===== src/rtl/serial_arith_pkg.sv =====
// Shared types and constants for the bit-serial arithmetic blocks.
package serial_arith_pkg;

   localparam int unsigned SA_WIDTH_DEF = 8;

   typedef enum logic [1:0] {
      IDLE = 2'd0,
      RUN  = 2'd1,
      DONE = 2'd2
   } sa_state_t;

endpackage


===== src/rtl/full_adder_by1.sv =====
// Combinational one-bit full-adder slice, reused every clock by the serial adder.
module full_adder_by1 (
   input  logic a,
   input  logic b,
   input  logic cin,
   output logic s,
   output logic cout
);

   // Sum and majority carry of the three input bits
   always_comb begin
      s    = a ^ b ^ cin;
      cout = (a & b) | (a & cin) | (b & cin);
   end

endmodule


===== src/rtl/serial_full_adder.sv =====
// Bit-serial WIDTH-bit adder, LSB first, one full-adder slice reused per clock.
// Optional macro SERIAL_ADD_OVERFLOW_EN adds the signed-overflow output ovf.
module serial_full_adder
   import serial_arith_pkg::*;
#(
   parameter int unsigned WIDTH = SA_WIDTH_DEF
) (
   input  logic             clk,
   input  logic             rst,
   input  logic             in_valid,
   output logic             in_ready,
   input  logic [WIDTH-1:0] a,
   input  logic [WIDTH-1:0] b,
   input  logic             cin,
   output logic             out_valid,
   input  logic             out_ready,
   output logic [WIDTH-1:0] sum,
   output logic             cout
`ifdef SERIAL_ADD_OVERFLOW_EN
   ,
   output logic             ovf
`endif
);

   localparam int unsigned     CNT_W    = (WIDTH > 1) ? $clog2(WIDTH) : 1;
   localparam logic [CNT_W-1:0] CNT_LAST = CNT_W'(WIDTH - 1);

   sa_state_t        r_state;
   sa_state_t        w_state_nxt;
   logic [WIDTH-1:0] r_a_sr;
   logic [WIDTH-1:0] r_b_sr;
   logic [WIDTH-1:0] r_sum_sr;
   logic             r_carry;
   logic             r_cout;
   logic [CNT_W-1:0] r_cnt;
   logic             w_s;
   logic             w_c;
   logic             w_accept;
   logic             w_release;
   logic             w_last;
`ifdef SERIAL_ADD_OVERFLOW_EN
   logic             r_ovf;
`endif

   assign w_accept  = in_valid & in_ready;
   assign w_release = out_valid & out_ready;
   assign w_last    = (r_cnt == CNT_LAST);

   full_adder_by1 u_slice (
      .a    (r_a_sr[0]),
      .b    (r_b_sr[0]),
      .cin  (r_carry),
      .s    (w_s),
      .cout (w_c)
   );

   // State register
   always_ff @(posedge clk) begin
      if (rst) begin
         r_state <= IDLE;
      end else begin
         r_state <= w_state_nxt;
      end
   end

   // Next-state decode
   always_comb begin
      w_state_nxt = r_state;
      unique case (r_state)
         IDLE:    if (w_accept)  w_state_nxt = RUN;
         RUN:     if (w_last)    w_state_nxt = DONE;
         DONE:    if (w_release) w_state_nxt = IDLE;
         default: w_state_nxt = IDLE;
      endcase
   end

   // Handshake outputs decoded from state
   always_comb begin
      in_ready  = (r_state == IDLE);
      out_valid = (r_state == DONE);
   end

   // Operand capture, serial add, sum shift and final carry/overflow capture
   always_ff @(posedge clk) begin
      if (rst) begin
         r_a_sr   <= '0;
         r_b_sr   <= '0;
         r_sum_sr <= '0;
         r_carry  <= 1'b0;
         r_cout   <= 1'b0;
         r_cnt    <= '0;
`ifdef SERIAL_ADD_OVERFLOW_EN
         r_ovf    <= 1'b0;
`endif
      end else begin
         unique case (r_state)
            IDLE: begin
               if (w_accept) begin
                  r_a_sr  <= a;
                  r_b_sr  <= b;
                  r_carry <= cin;
                  r_cnt   <= '0;
               end
            end
            RUN: begin
               r_sum_sr <= {w_s, r_sum_sr[WIDTH-1:1]};
               r_carry  <= w_c;
               r_a_sr   <= r_a_sr >> 1;
               r_b_sr   <= r_b_sr >> 1;
               if (w_last) begin
                  r_cout <= w_c;
`ifdef SERIAL_ADD_OVERFLOW_EN
                  // carry into MSB is the registered carry feeding this final slice
                  r_ovf  <= r_carry ^ w_c;
`endif
               end else begin
                  r_cnt <= r_cnt + 1'b1;
               end
            end
            default: ;
         endcase
      end
   end

   assign sum  = r_sum_sr;
   assign cout = r_cout;
`ifdef SERIAL_ADD_OVERFLOW_EN
   assign ovf  = r_ovf;
`endif

endmodule


===== config.mk =====
export PLATFORM = ihp-sg13g2
export DESIGN_NAME = serial_full_adder
export DESIGN_NICKNAME = d
export VERILOG_FILES = /design/src/rtl/serial_arith_pkg.sv /design/src/rtl/full_adder_by1.sv /design/src/rtl/serial_full_adder.sv
export SDC_FILE = /design/constraint.sdc
export NUM_CORES = 1
export LEC_CHECK = 0
export BUFFER_PORTS_ARGS = -buffer_cell sg13g2_buf_2
export CORE_MARGIN = 20
export CORE_UTILIZATION = 30
export CTS_CLUSTER_SIZE = 7
export DETAILED_ROUTE_END_ITERATION = 12
export SETUP_SLACK_MARGIN = 0.05
export SYNTH_ARGS = -nofsm -noshare
export SYNTH_HDL_FRONTEND = slang
export SYNTH_SLANG_ARGS = --single-unit

===== constraint.sdc =====
create_clock -name clk -period 2.35 [get_ports clk]
set_input_delay 0.47 -clock clk [delete_from_list [all_inputs] [get_ports clk]]
set_output_delay 0.47 -clock clk [all_outputs]
set_load 0.01 [all_outputs]

==> out/metrics.json, run 1 <==
{
  "run_status": {
    "result_of_the_run": "finished clean"
  },
  "setup_path": {
    "setup.worst_path.class": "input pin to flip-flop",
    "start_kind": "input pin",
    "critical_path.max_fanout": 8,
    "ff2ff_setup_slack_ns": 1.11,
    "worstRegToRegCells": 5,
    "reg2reg_from": "r_state[0]",
    "endpoint_of_the_most_critical_register_to_register_path": "r_b_sr[3]",
    "worst-endpoint-arrival_ns": 1.34,
    "cp.required_ns": 2.42,
    "crit_path_end_kind": "flip-flop"
  },
  "grt": {
    "grt_overflow_total": 0,
    "grt_start_max_net_pins": 9,
    "global_route_metal2_usage_pct": 10.1,
    "groute.layer.metal3.usage_pct": 5.77,
    "track_usage_pct": 3.84,
    "gr-usage-metal4_pct": 0,
    "global_route_wire_length_before_repair_mm": 7.59,
    "first_global_vias": 1285,
    "initial_antenna_violation_count": 0,
    "grt-busiest-layer": "Metal2"
  },
  "sta": {
    "timing.clock.skew_ns": 0.00450,
    "report.final.hold_viol_count": 0,
    "rsz0062_at_grt": "false",
    "finalWorstPathRequiredPeriod_ns": 1.27,
    "timing.slew.headroom_pct": 88.2,
    "fmaxAchievable_mhz": 790,
    "fin_crit_sh_pct": 53.8,
    "drv_fanout": 0,
    "slew_viol_final": 0,
    "timing.hold.ws_ns": 0.301,
    "timing_worst_slew_pin_value_ns": 0.295,
    "timing.setup.tns_ns": 0,
    "setup_viol": 0
  },
  "cts": {
    "tritoncts_buffer_count": 9,
    "clock_path_buffers": 2,
    "clkSlewWorstSetupHoldPaths_ns": 0.04,
    "cts_repair_resized_insts": 0,
    "clock-root-buffer": "buf_4",
    "clock_sinks": 31,
    "clkLatencyLatePin_ns": 0.21,
    "post_cts.repair.setup_buffers": 0,
    "cts_tree": "built",
    "cts_hold_buffers": 0,
    "h_tree_depth": 3
  },
  "synth": {
    "yosys.cell_count.top_type": "nand2_1",
    "synth.top_cell.area_share_pct": 55.0,
    "commonest_cells_in_the_synthesized_netlist": "33 x nand2_1, 31 x dfrbpq_1, 25 x a21oi_1",
    "post-synth-top-area-cell": "dfrbpq_1",
    "synth_cell_type_count": 23,
    "synth_sequential_area_ratio_pct": 55.0,
    "synth_ff_type": "dfrbpq_1",
    "proportion_of_synthesized_area_in_mux_cells_pct": 0.657,
    "synth_simple_gate_area_share_pct": 15.4,
    "netlist_top_cells_area": "dfrbpq_1 55%, nand2_1 8.7%, a21oi_1 8.2%",
    "postSynthCellCount": 165,
    "ys_ff_latch": 31,
    "synth.cell_area_um2": 2760,
    "postSynthAreaPerCell_um2": 16.7,
    "synth_xor_xnor_area_share_pct": 1.05,
    "synth_compound_gate_area_share_pct": 18.5,
    "ys.warnings.count": 1,
    "main_combinational_cell_family_by_area_after_synthesis": "compound AO/OA/AOI/OAI gates"
  },
  "floorplanning": {
    "core-area_um2": 8670,
    "fp.dieArea_um2": 18500,
    "die_width_um": 136,
    "floorplan.rows": 24,
    "floorplan.io_pins": 32,
    "start_util_pct": 31.8,
    "die_h_um": 136,
    "nWellTaps": 0
  },
  "power": {
    "total_power_mw": 1.10,
    "power-per-cell-area_nw_per_um2": 331,
    "leakagePower_nw": 342,
    "worst_ir_drop_vdd_mv": 4.41
  },
  "cells_and_area": {
    "area_growth_syn_to_layout_pct": 21.0,
    "antenna_cells": 0,
    "drive_above_1_share_pct": 17.6,
    "nNetsFinal": 260
  },
  "worst_hold_path": {
    "timing.hold.worst.class": "flip-flop to flip-flop",
    "number_of_cells_on_the_worst_hold_path": 2,
    "worst_hold_path_endpoint": "sum[0]",
    "hold_start": "sum[0]"
  },
  "run": {
    "timing.max_cap.violations": 0
  },
  "route": {
    "avgRoutedWirePerCell_um": 20.4,
    "via_total_after_detailed_routing": 1251,
    "viasPerCell": 5.26,
    "drc_errors": 0,
    "dr.first_iter.drc_count": 59,
    "firstDrtPassIters": 4,
    "antenna_left": 0,
    "wirelength_mm": 4.86
  },
  "placed_design": {
    "buffer_ports.inserted": 31,
    "gp_congestion": 0.486,
    "detailed_place_hpwl_mm": 3.92
  }
}
==> final cells by class <==
class                   count  area [um^2]
repair buffers             45          383
multi-input cells         104          983
clock inverters             1         5.44
inverters                  17         92.5
tie cells                  31          225
clock buffers               9          131
fillers                   569         5330
flip-flops and latches     31         1520
==> sequential cells by signal, summed over array words and instances (netlist names) <==
name	flops
cout	1
r_a_sr	8
r_b_sr	8
r_carry	1
r_cnt	3
r_state	2
sum	8
==> through the flow <==
step / instance area, um^2 / worst slack (ns) / instances / utilization (%)
2_1_floorplan: 2980 / 1.33 / 195 / -
3_3_place_gp: 3200 / 0.906 / 228 / 37.0
3_5_place_dp: 3200 / 0.861 / 228 / 37.0
4_1_cts: 3340 / 1.09 / 238 / 38.5
5_1_grt: 3340 / 0.973 / 238 / 38.5
6_report: 3340 / 1.08 / 238 / 38.5
==> where the power goes <==
| group | total (mW) | switching (mW) | internal, mW |
|---|---|---|---|
| clock network | 0.264 | 0.122 | 0.141 |
| logic | 0.0822 | 0.0486 | 0.0336 |
| registers | 0.758 | 0.0117 | 0.746 |
==> cells in the final DEF, fill, tap and decap left out, drive strengths merged <==
| master | Yosys | routed |
|---|---|---|
| nor2b | 2 | 2 |
| a221oi | 14 | 14 |
| o21ai | 4 | 4 |
| a21oi | 25 | 25 |
| a22oi | 3 | 3 |
| tiehi | 1 | 31 |
| inv | 17 | 18 |
| buf | 12 | 54 |
| nor4 | 1 | 1 |
| xnor2 | 2 | 2 |
| dfrbpq | 31 | 31 |
| nor3 | 3 | 3 |
| nor2 | 10 | 10 |
| a21o | 1 | 1 |
| nand2b | 3 | 3 |
| and2 | 1 | 1 |
| nand2 | 33 | 33 |
| nand4 | 1 | 1 |
| mux2 | 1 | 1 |
==> per-layer routing <==
metal   wire (um)  up-vias
Metal1          -      699
Metal3       2040       14
Metal5          0        -
Metal2       2770      538
Metal4         49        0
==> worst max-delay path, cell delays in order <==
cell,delay (ns)
buf_2,0.07
o21ai_1,0.25
buf_1,0.18
buf_1,0.17
a21oi_1,0.06
a221oi_1,0.13
==> logic make-up (layout without fill, tap and decap cells) <==
group	count (synthesis)	count (layout)
AND/OR/NAND/NOR	54	54
AO/OA/AOI/OAI	47	47
flip-flops	31	31
buffers and inverters	29	72
XOR/XNOR	2	2
other	1	31
multiplexers	1	1
==> worst max-delay path by stage <==
stage / startpoint / endpoint / slack (ns) / cells past startpoint
CTS: r_state[0] / r_b_sr[3] / 1.09 / 5
global placement: in_valid / r_b_sr[0] / 0.91 / 6
floorplan: in_valid / r_a_sr[6] / 1.33 / 5
finish: in_valid / r_b_sr[2] / 1.08 / 6
detailed placement: in_valid / r_b_sr[3] / 0.86 / 6
global route: r_state[0] / r_a_sr[2] / 0.97 / 5
No activity file was read; power rests on OpenSTA's default activity.
==> inputs of run 2 (changes only) <==
--- a/config.mk
+++ b/config.mk
@@ -5,6 +5,7 @@
 export SDC_FILE = /design/constraint.sdc
 export NUM_CORES = 1
 export LEC_CHECK = 0
+export ABC_AREA = 1
 export BUFFER_PORTS_ARGS = -buffer_cell sg13g2_buf_2
 export CORE_MARGIN = 20
 export CORE_UTILIZATION = 30
==> constraint.sdc (replaced) <==
create_clock -name clk -period 1.3 [get_ports clk]
set_input_delay 0.26 -clock clk [delete_from_list [all_inputs] [get_ports clk]]
set_output_delay 0.26 -clock clk [all_outputs]
set_load 0.01 [all_outputs]
==> run 2 against run 1 <==
Effect of this change: routed wire length grew 2.2%; sequential power grew 83%; via count is the same; non-clock buffer count is the same; critical path type is now flip-flop to flip-flop.
==> out/metrics.json, run 2 <==
{
  "setup_path": {
    "setup.worst_path.class": "flip-flop to flip-flop",
    "worstRegToRegCells": {"value": 5, "change": "unchanged"},
    "start_kind": "flip-flop",
    "cp-endpoint": "sum[2]",
    "critical_path.max_fanout": {"value": 8, "change": "unchanged"},
    "cp_startpoint": "r_state[0]",
    "ff2ff_setup_slack": {"value": 0.25, "unit": "ns", "change": "-0.86 ns"},
    "cp.required": {"value": 1.40, "unit": "ns", "change": "-1.02 ns"},
    "reg2reg_from": "r_state[0]",
    "endpoint_of_the_most_critical_register_to_register_path": "sum[2]",
    "worst-endpoint-arrival": {"value": 1.15, "unit": "ns", "change": "-0.19 ns"},
    "crit_path_end_kind": "flip-flop"
  },
  "route": {
    "antenna_left": {"value": 0, "change": "unchanged"},
    "metal3_wirelength": {"value": 2.16, "unit": "mm", "change": "+6.0%"},
    "detail_route.wirelength.metal2": {"value": 2.78, "unit": "mm", "change": "+0.43%"},
    "via_total_after_detailed_routing": {"value": 1251, "change": "unchanged"},
    "drc_errors": {"value": 0, "change": "unchanged"},
    "avgRoutedWirePerCell": {"value": 20.1, "unit": "um", "change": "-1.5%"},
    "wirelength": {"value": 4.97, "unit": "mm", "change": "+2.2%"},
    "firstDrtPassIters": {"value": 4, "change": "unchanged"},
    "viasPerCell": {"value": 5.06, "change": "-3.6%"},
    "wl_metal4": {"value": 22, "unit": "um", "change": "-55%"},
    "dr.first_iter.drc_count": {"value": 44, "change": "-25%"}
  },
  "sta": {
    "fmaxAchievable_mhz": 952,
    "report.final.hold_viol_count": {"value": 0, "change": "unchanged"},
    "slew_viol_final": {"value": 0, "change": "unchanged"},
    "setup_viol": {"value": 0, "change": "unchanged"},
    "final.setup.worst_slack": {"value": 0.249, "unit": "ns", "change": "-0.835 ns"},
    "finalWorstPathRequiredPeriod_ns": 1.05,
    "timing.slew.headroom": {"value": 89.4, "unit": "%", "change": "+1.1 points"},
    "drv_fanout": {"value": 0, "change": "unchanged"},
    "rsz0062_at_grt": "false",
    "timing_worst_slew_pin_value": {"value": 0.267, "unit": "ns", "change": "-0.0279 ns"},
    "fin_crit_sh_pct": 80.8,
    "timing.setup.tns": {"value": 0, "unit": "ns", "change": "unchanged"},
    "timing.clock.skew": {"value": 0.00556, "unit": "ns", "change": "+0.00106 ns"}
  },
  "grt": {
    "track_usage": {"value": 3.78, "unit": "%", "change": "-0.064 points"},
    "first_global_vias": {"value": 1368, "change": "+6.5%"},
    "global_route_wire_length_before_repair": {"value": 8.01, "unit": "mm", "change": "+5.5%"},
    "grt_start_max_net_pins": {"value": 9, "change": "unchanged"},
    "grt_overflow_total": {"value": 0, "change": "unchanged"},
    "initial_antenna_violation_count": {"value": 0, "change": "unchanged"}
  },
  "synth": {
    "synth_ff_type": "dfrbpq_1",
    "netlist_top_cells_area": "dfrbpq_1 50%, a21oi_2 11%, o21ai_1 7.5%",
    "synth_cell_type_count": {"value": 20, "change": "-13%"},
    "ys.warnings.count": {"value": 1, "change": "unchanged"},
    "synth.cell_area": {"value": 3010, "unit": "um^2", "change": "+9.2%"},
    "synth_sequential_area_ratio": {"value": 50.4, "unit": "%", "change": "-4.6 points"},
    "postSynthCellCount": {"value": 171, "change": "+3.6%"},
    "post-synth-top-area-cell": "dfrbpq_1",
    "postSynthAreaPerCell": {"value": 17.6, "unit": "um^2", "change": "+5.4%"},
    "synth.top_cell.area_share": {"value": 50.4, "unit": "%", "change": "-4.6 points"},
    "commonest_cells_in_the_synthesized_netlist": "31 x dfrbpq_1, 25 x o21ai_1, 22 x a21oi_2",
    "ys_ff_latch": {"value": 31, "change": "unchanged"},
    "yosys.cell_count.top_type": "dfrbpq_1"
  },
  "cells_and_area": {
    "final_design_area_no_fill": {"value": 3520, "unit": "um^2", "change": "+5.5%"},
    "drive_above_1_share": {"value": 30.8, "unit": "%", "change": "+13 points"},
    "layout.cells.most_common_list": "31 x dfrbpq_1, 31 x tiehi, 31 x buf_2, 25 x o21ai_1, 22 x a21oi_2",
    "area_growth_syn_to_layout_pct": 16.9,
    "fillerInstances": {"value": 618, "change": "+8.6%"},
    "nNetsFinal": {"value": 269, "change": "+3.5%"},
    "antenna_cells": {"value": 0, "change": "unchanged"}
  },
  "power": {
    "power-per-cell-area": {"value": 594, "unit": "nW/um^2", "change": "+80%"},
    "leakagePower": {"value": 383, "unit": "nW", "change": "+12%"},
    "power.sequential.fraction": {"value": 66.5, "unit": "%", "change": "-2.2 points"},
    "switching_share": {"value": 18.0, "unit": "%", "change": "+1.5 points"},
    "cell_internal_pwr": {"value": 1.72, "unit": "mW", "change": "+86%"},
    "comb_power_share": {"value": 10.3, "unit": "%", "change": "+2.8 points"},
    "worst_ir_drop_vdd": {"value": 6.87, "unit": "mV", "change": "+56%"},
    "clock_power_share": {"value": 23.2, "unit": "%", "change": "-0.7 points"},
    "netSwitchingPower": {"value": 377, "unit": "uW", "change": "+110%"}
  },
  "placed_design": {
    "detailed_place_hpwl": {"value": 3.87, "unit": "mm", "change": "-1.4%"},
    "buffer_ports.inserted": {"value": 31, "change": "unchanged"},
    "dpl-instance-area": {"value": 3390, "unit": "um^2", "change": "+5.8%"},
    "place_ws": {"value": 0.248, "unit": "ns", "change": "-0.613 ns"},
    "gp_congestion": {"value": 0.490, "change": "+0.74%"}
  },
  "cts": {
    "clock_sinks": {"value": 31, "change": "unchanged"},
    "tritoncts_buffer_count": {"value": 9, "change": "unchanged"},
    "cts_tree": "built",
    "clock-root-buffer": "buf_4",
    "cts_repair_resized_insts": {"value": 0, "change": "unchanged"},
    "clkLatencyLatePin": {"value": 0.22, "unit": "ns", "change": "about the same"},
    "h_tree_depth": {"value": 3, "change": "unchanged"},
    "clock_path_buffers": {"value": 2, "change": "unchanged"},
    "clkSlewWorstSetupHoldPaths": {"value": 0.04, "unit": "ns", "change": "about the same"},
    "cts_hold_buffers": {"value": 0, "change": "unchanged"},
    "post_cts.repair.setup_buffers": {"value": 0, "change": "unchanged"}
  },
  "run_status": {
    "result_of_the_run": "finished clean"
  },
  "floorplanning": {
    "core-area": {"value": 9430, "unit": "um^2", "change": "+8.9%"},
    "die_width": {"value": 140, "unit": "um", "change": "+3.2%"},
    "nWellTaps": {"value": 0, "change": "unchanged"},
    "fp.dieArea": {"value": 19700, "unit": "um^2", "change": "+6.5%"},
    "die_h": {"value": 140, "unit": "um", "change": "+3.2%"},
    "floorplan.io_pins": {"value": 32, "change": "unchanged"},
    "floorplan.rows": {"value": 25, "change": "+4.2%"},
    "start_util": {"value": 31.9, "unit": "%", "change": "+0.096 points"}
  },
  "worst_hold_path": {
    "timing.hold.worst.class": "input pin to flip-flop"
  },
  "run": {
    "timing.max_cap.violations": {"value": 0, "change": "unchanged"}
  }
}
[run 2: cell count changes after synthesis, sizes merged, moves of 2 or more]
cell    before  now
o21ai        4   25
nor2        10   15
inv         17   13
a21oi       25   39
a221oi      14    0
nand3        0    3
nor2b        2   16
nand2       33   11
xnor2        2    0
buf         12    9
[run 2: layout make-up]
| class | instances | area [um^2] | share of cell area, % |
|---|---|---|---|
| Tie cell | 31 | 225 | 6.39 |
| Multi-Input combinational cell | 117 | 1180 | 33.6 |
| Clock buffer | 9 | 131 | 3.71 |
| Clock inverter | 1 | 5.44 | 0.154 |
| Sequential cell | 31 | 1520 | 43.1 |
| Inverter | 13 | 76.2 | 2.16 |
| Timing Repair Buffer | 45 | 383 | 10.9 |
[run 2: kinds of logic after synthesis]
group,after synthesis,synth area share (%)
other cells,1,0.241
compound gates,66,24.0
simple gates,51,15.4
buf+inv,22,10.1
flops,31,50.4
[run 2: power by group through the flow]
stage / Clock [mW] / Sequential (mW) / Combinational, mW
after CTS: 0.503 / 1.39 / 0.217
final: 0.486 / 1.39 / 0.215
after global routing: 0.534 / 1.40 / 0.242
after floorplan: 0 / 1.40 / 0.179
after global placement: 0 / 1.41 / 0.213
after detailed placement: 0 / 1.41 / 0.216
[run 2: through the flow]
stage / std cells / util, % / power [mW] / hold slack, ns
CTS: 247 / 37.3 / 2.11 / 0.189
floorplan: 201 / - / 1.58 / 0.285
finish: 247 / 37.3 / 2.09 / 0.193
global placement: 237 / 35.9 / 1.62 / 0.292
global route: 247 / 37.3 / 2.17 / 0.197
detailed placement: 237 / 35.9 / 1.62 / 0.294
[run 2: how the worst min path moves through the flow]
stage	startpoint	end	slack, ns	cells past startpoint
after floorplan	r_cnt[2]	r_cnt[2]	0.28	2
after global placement	sum[2]	sum[2]	0.29	2
after detailed placement	sum[6]	sum[6]	0.29	2
after CTS	rst	r_state[1]	0.19	2
after global routing	rst	r_state[1]	0.20	2
final	rst	r_state[1]	0.19	2
[run 2: routing by layer]
layer	track usage (%)	vias to the layer above	share of wire (%)
Metal2	9.88	524	56
Metal3	5.74	6	44
Metal4	0	0	0.44
Metal5	0	-	0
Metal1	-	721	-
[run 2: worst max-delay path, cell delays in order (launching register included)]
cell and delay [ns]:
dfrbpq_1 0.26, nand2_2 0.15, buf_1 0.18, buf_1 0.17, o21ai_1 0.12, a21oi_1 0.05
==> inputs of run 3 (changes only) <==
==> constraint.sdc (replaced) <==
create_clock -name clk -period 0.9 [get_ports clk]
set_input_delay 0.18 -clock clk [delete_from_list [all_inputs] [get_ports clk]]
set_output_delay 0.18 -clock clk [all_outputs]
set_load 0.01 [all_outputs]
==> run 3 against run 2 <==
Effect of this change: first-iteration DRC count fell by 2.3%; final cell count increased by 8.1%; clock-buffer cell count unchanged; global-route usage barely moved; largest cell class unchanged; largest power group unchanged.
==> out/metrics.json, run 3 (synthesis results as in run 2) <==
{
  "run_status": {
    "result_of_the_run": "finished clean"
  },
  "power": {
    "power-per-cell-area": {"value": 807, "unit": "nW/um^2", "change": "+36%"},
    "leakagePower": {"value": 370, "unit": "nW", "change": "-3.4%"},
    "worst_ir_drop_vdd": {"value": 5.16, "unit": "mV", "change": "-25%"}
  },
  "grt": {
    "global_route_metal2_usage": {"value": 9.79, "unit": "%", "change": "-0.095 points"},
    "first_global_vias": {"value": 1357, "change": "-0.80%"},
    "grt_overflow_total": {"value": 0, "change": "unchanged"},
    "initial_antenna_violation_count": {"value": 0, "change": "unchanged"},
    "gr-usage-metal4": {"value": 0, "unit": "%", "change": "unchanged"},
    "track_usage": {"value": 3.82, "unit": "%", "change": "+0.046 points"},
    "global_route_wire_length_before_repair": {"value": 8.09, "unit": "mm", "change": "+1.1%"},
    "groute.layer.metal3.usage": {"value": 5.98, "unit": "%", "change": "+0.23 points"},
    "grt-busiest-layer": "Metal2",
    "grt_start_max_net_pins": {"value": 9, "change": "unchanged"}
  },
  "floorplanning": {
    "floorplan.rows": {"value": 25, "change": "unchanged"},
    "fp.dieArea": {"value": 19700, "unit": "um^2", "change": "unchanged"},
    "core-area": {"value": 9430, "unit": "um^2", "change": "unchanged"},
    "die_h": {"value": 140, "unit": "um", "change": "unchanged"},
    "floorplan.io_pins": {"value": 32, "change": "unchanged"},
    "die_width": {"value": 140, "unit": "um", "change": "unchanged"},
    "start_util": {"value": 31.9, "unit": "%", "change": "unchanged"},
    "nWellTaps": {"value": 0, "change": "unchanged"}
  },
  "run": {
    "timing.max_cap.violations": {"value": 0, "change": "unchanged"}
  },
  "setup_path": {
    "cp.required": {"value": 0.72, "unit": "ns", "change": "-0.68 ns"},
    "worst-endpoint-arrival": {"value": 0.66, "unit": "ns", "change": "-0.49 ns"},
    "ff2ff_setup_slack": {"value": 0.07, "unit": "ns", "change": "-0.18 ns"},
    "setup.worst_path.class": "flip-flop to output port",
    "critical_path.max_fanout": {"value": 4, "change": "-4"},
    "crit_path_end_kind": "output port",
    "start_kind": "flip-flop",
    "worstRegToRegCells": {"value": 6, "change": "+1"}
  },
  "sta": {
    "slew_viol_final": {"value": 0, "change": "unchanged"},
    "fin_crit_sh_pct": 93.5,
    "setup_viol": {"value": 0, "change": "unchanged"},
    "drv_fanout": {"value": 0, "change": "unchanged"},
    "rsz0062_at_grt": "true",
    "timing.slew.headroom": {"value": 93.5, "unit": "%", "change": "+4.1 points"},
    "report.final.hold_viol_count": {"value": 0, "change": "unchanged"},
    "final.setup.worst_slack": {"value": 0.0583, "unit": "ns", "change": "-0.191 ns"},
    "timing.clock.skew": {"value": 0.00335, "unit": "ns", "change": "-0.00221 ns"},
    "finalWorstPathRequiredPeriod_ns": 0.842,
    "timing.setup.tns": {"value": 0, "unit": "ns", "change": "unchanged"},
    "fmaxAchievable_mhz": 1190,
    "timing_worst_slew_pin_value": {"value": 0.164, "unit": "ns", "change": "-0.103 ns"}
  },
  "route": {
    "wirelength": {"value": 5.09, "unit": "mm", "change": "+2.5%"},
    "drc_errors": {"value": 0, "change": "unchanged"},
    "via_total_after_detailed_routing": {"value": 1296, "change": "+3.6%"},
    "viasPerCell": {"value": 4.85, "change": "-4.2%"},
    "firstDrtPassIters": {"value": 4, "change": "unchanged"},
    "avgRoutedWirePerCell": {"value": 19.1, "unit": "um", "change": "-5.2%"},
    "antenna_left": {"value": 0, "change": "unchanged"},
    "dr.first_iter.drc_count": {"value": 43, "change": "-2.3%"}
  },
  "placed_design": {
    "place_ws": {"value": 0.0296, "unit": "ns", "change": "-0.218 ns"},
    "buffer_ports.inserted": {"value": 31, "change": "unchanged"},
    "gp_congestion": {"value": 0.494, "change": "+1.0%"},
    "detailed_place_hpwl": {"value": 3.89, "unit": "mm", "change": "+0.58%"},
    "dpl-instance-area": {"value": 3500, "unit": "um^2", "change": "+3.3%"}
  },
  "worst_hold_path": {
    "timing.hold.worst.class": "input pin to flip-flop",
    "number_of_cells_on_the_worst_hold_path": {"value": 3, "change": "+1"}
  },
  "cells_and_area": {
    "antenna_cells": {"value": 0, "change": "unchanged"},
    "drive_above_1_share": {"value": 39.7, "unit": "%", "change": "+8.9 points"},
    "area_growth_syn_to_layout_pct": 26.2,
    "layout.cells.most_common_list": "43 x buf_2, 31 x tiehi, 29 x dfrbpq_1, 25 x o21ai_1, 22 x a21oi_2",
    "nNetsFinal": {"value": 289, "change": "+7.4%"},
    "final_design_area_no_fill": {"value": 3800, "unit": "um^2", "change": "+7.9%"},
    "final_common_cell": "buf_2",
    "final_core_util": {"value": 40.3, "unit": "%", "change": "+3.0 points"}
  },
  "cts": {
    "clkLatencyLatePin": {"value": 0.22, "unit": "ns", "change": "about the same"},
    "clock_sinks": {"value": 31, "change": "unchanged"},
    "cts_tree": "built",
    "clkSlewWorstSetupHoldPaths": {"value": 0.04, "unit": "ns", "change": "about the same"},
    "tritoncts_buffer_count": {"value": 9, "change": "unchanged"},
    "clock-root-buffer": "buf_4",
    "clock_path_buffers": {"value": 2, "change": "unchanged"},
    "h_tree_depth": {"value": 3, "change": "unchanged"}
  }
}
run 3: cell types whose count changed in the layout (fill, tap and decap cells not counted), sizes merged:
cell and delta:
buf +20
run 3: final cells by class:
cell class,instances,area [um^2]
clock buffer,9,131
clock inverter,1,5.44
fill,607,5630
inverter,13,78.0
multi-input combinational,117,1220
sequential,31,1520
tie,31,225
timing repair buffer,65,621
run 3: final timing paths:
kind,start,end
max,r_state[0],out_valid
min,b[6],r_b_sr[6]
max reg2reg,r_state[1],r_b_sr[1]
min reg2reg,sum[4],sum[4]
run 3: what timing repair did:
action | in CTS | in global routing
setup endpoints to repair | 19 | 25
endpoints found under the hold margin | 0 | 0
hold buffers | 0 | 0
setup buffers | 5 | 7
pin swaps | 2 | 5
gates resized for setup | 7 | 15
run 3: power breakdown:
group	switching [mW]	internal, mW	total, mW
Sequential	0.0353	1.98	2.01
Clock	0.324	0.368	0.692
Combinational	0.184	0.179	0.363
run 3: worst max-delay path, cell delays in order (launching register included):
cell and delay, ns:
dfrbpq_2 0.21, buf_8 0.08, nor2_2 0.06, buf_2 0.09
run 3: stage by stage:
step	std cells	hold WS (ns)	power [mW]
final	267	0.155	3.07
after global routing	267	0.139	3.19
after CTS	260	0.148	3.08
after detailed placement	245	0.296	2.37
after global placement	245	0.293	2.36
after floorplan	201	0.233	2.29
run 3: routing by layer:
layer	share of wire, %	vias up	wire length, um
Metal3	42	10	2160
Metal2	56	526	2860
Metal4	1.4	0	70
Metal1	-	760	-
Metal5	0	-	0
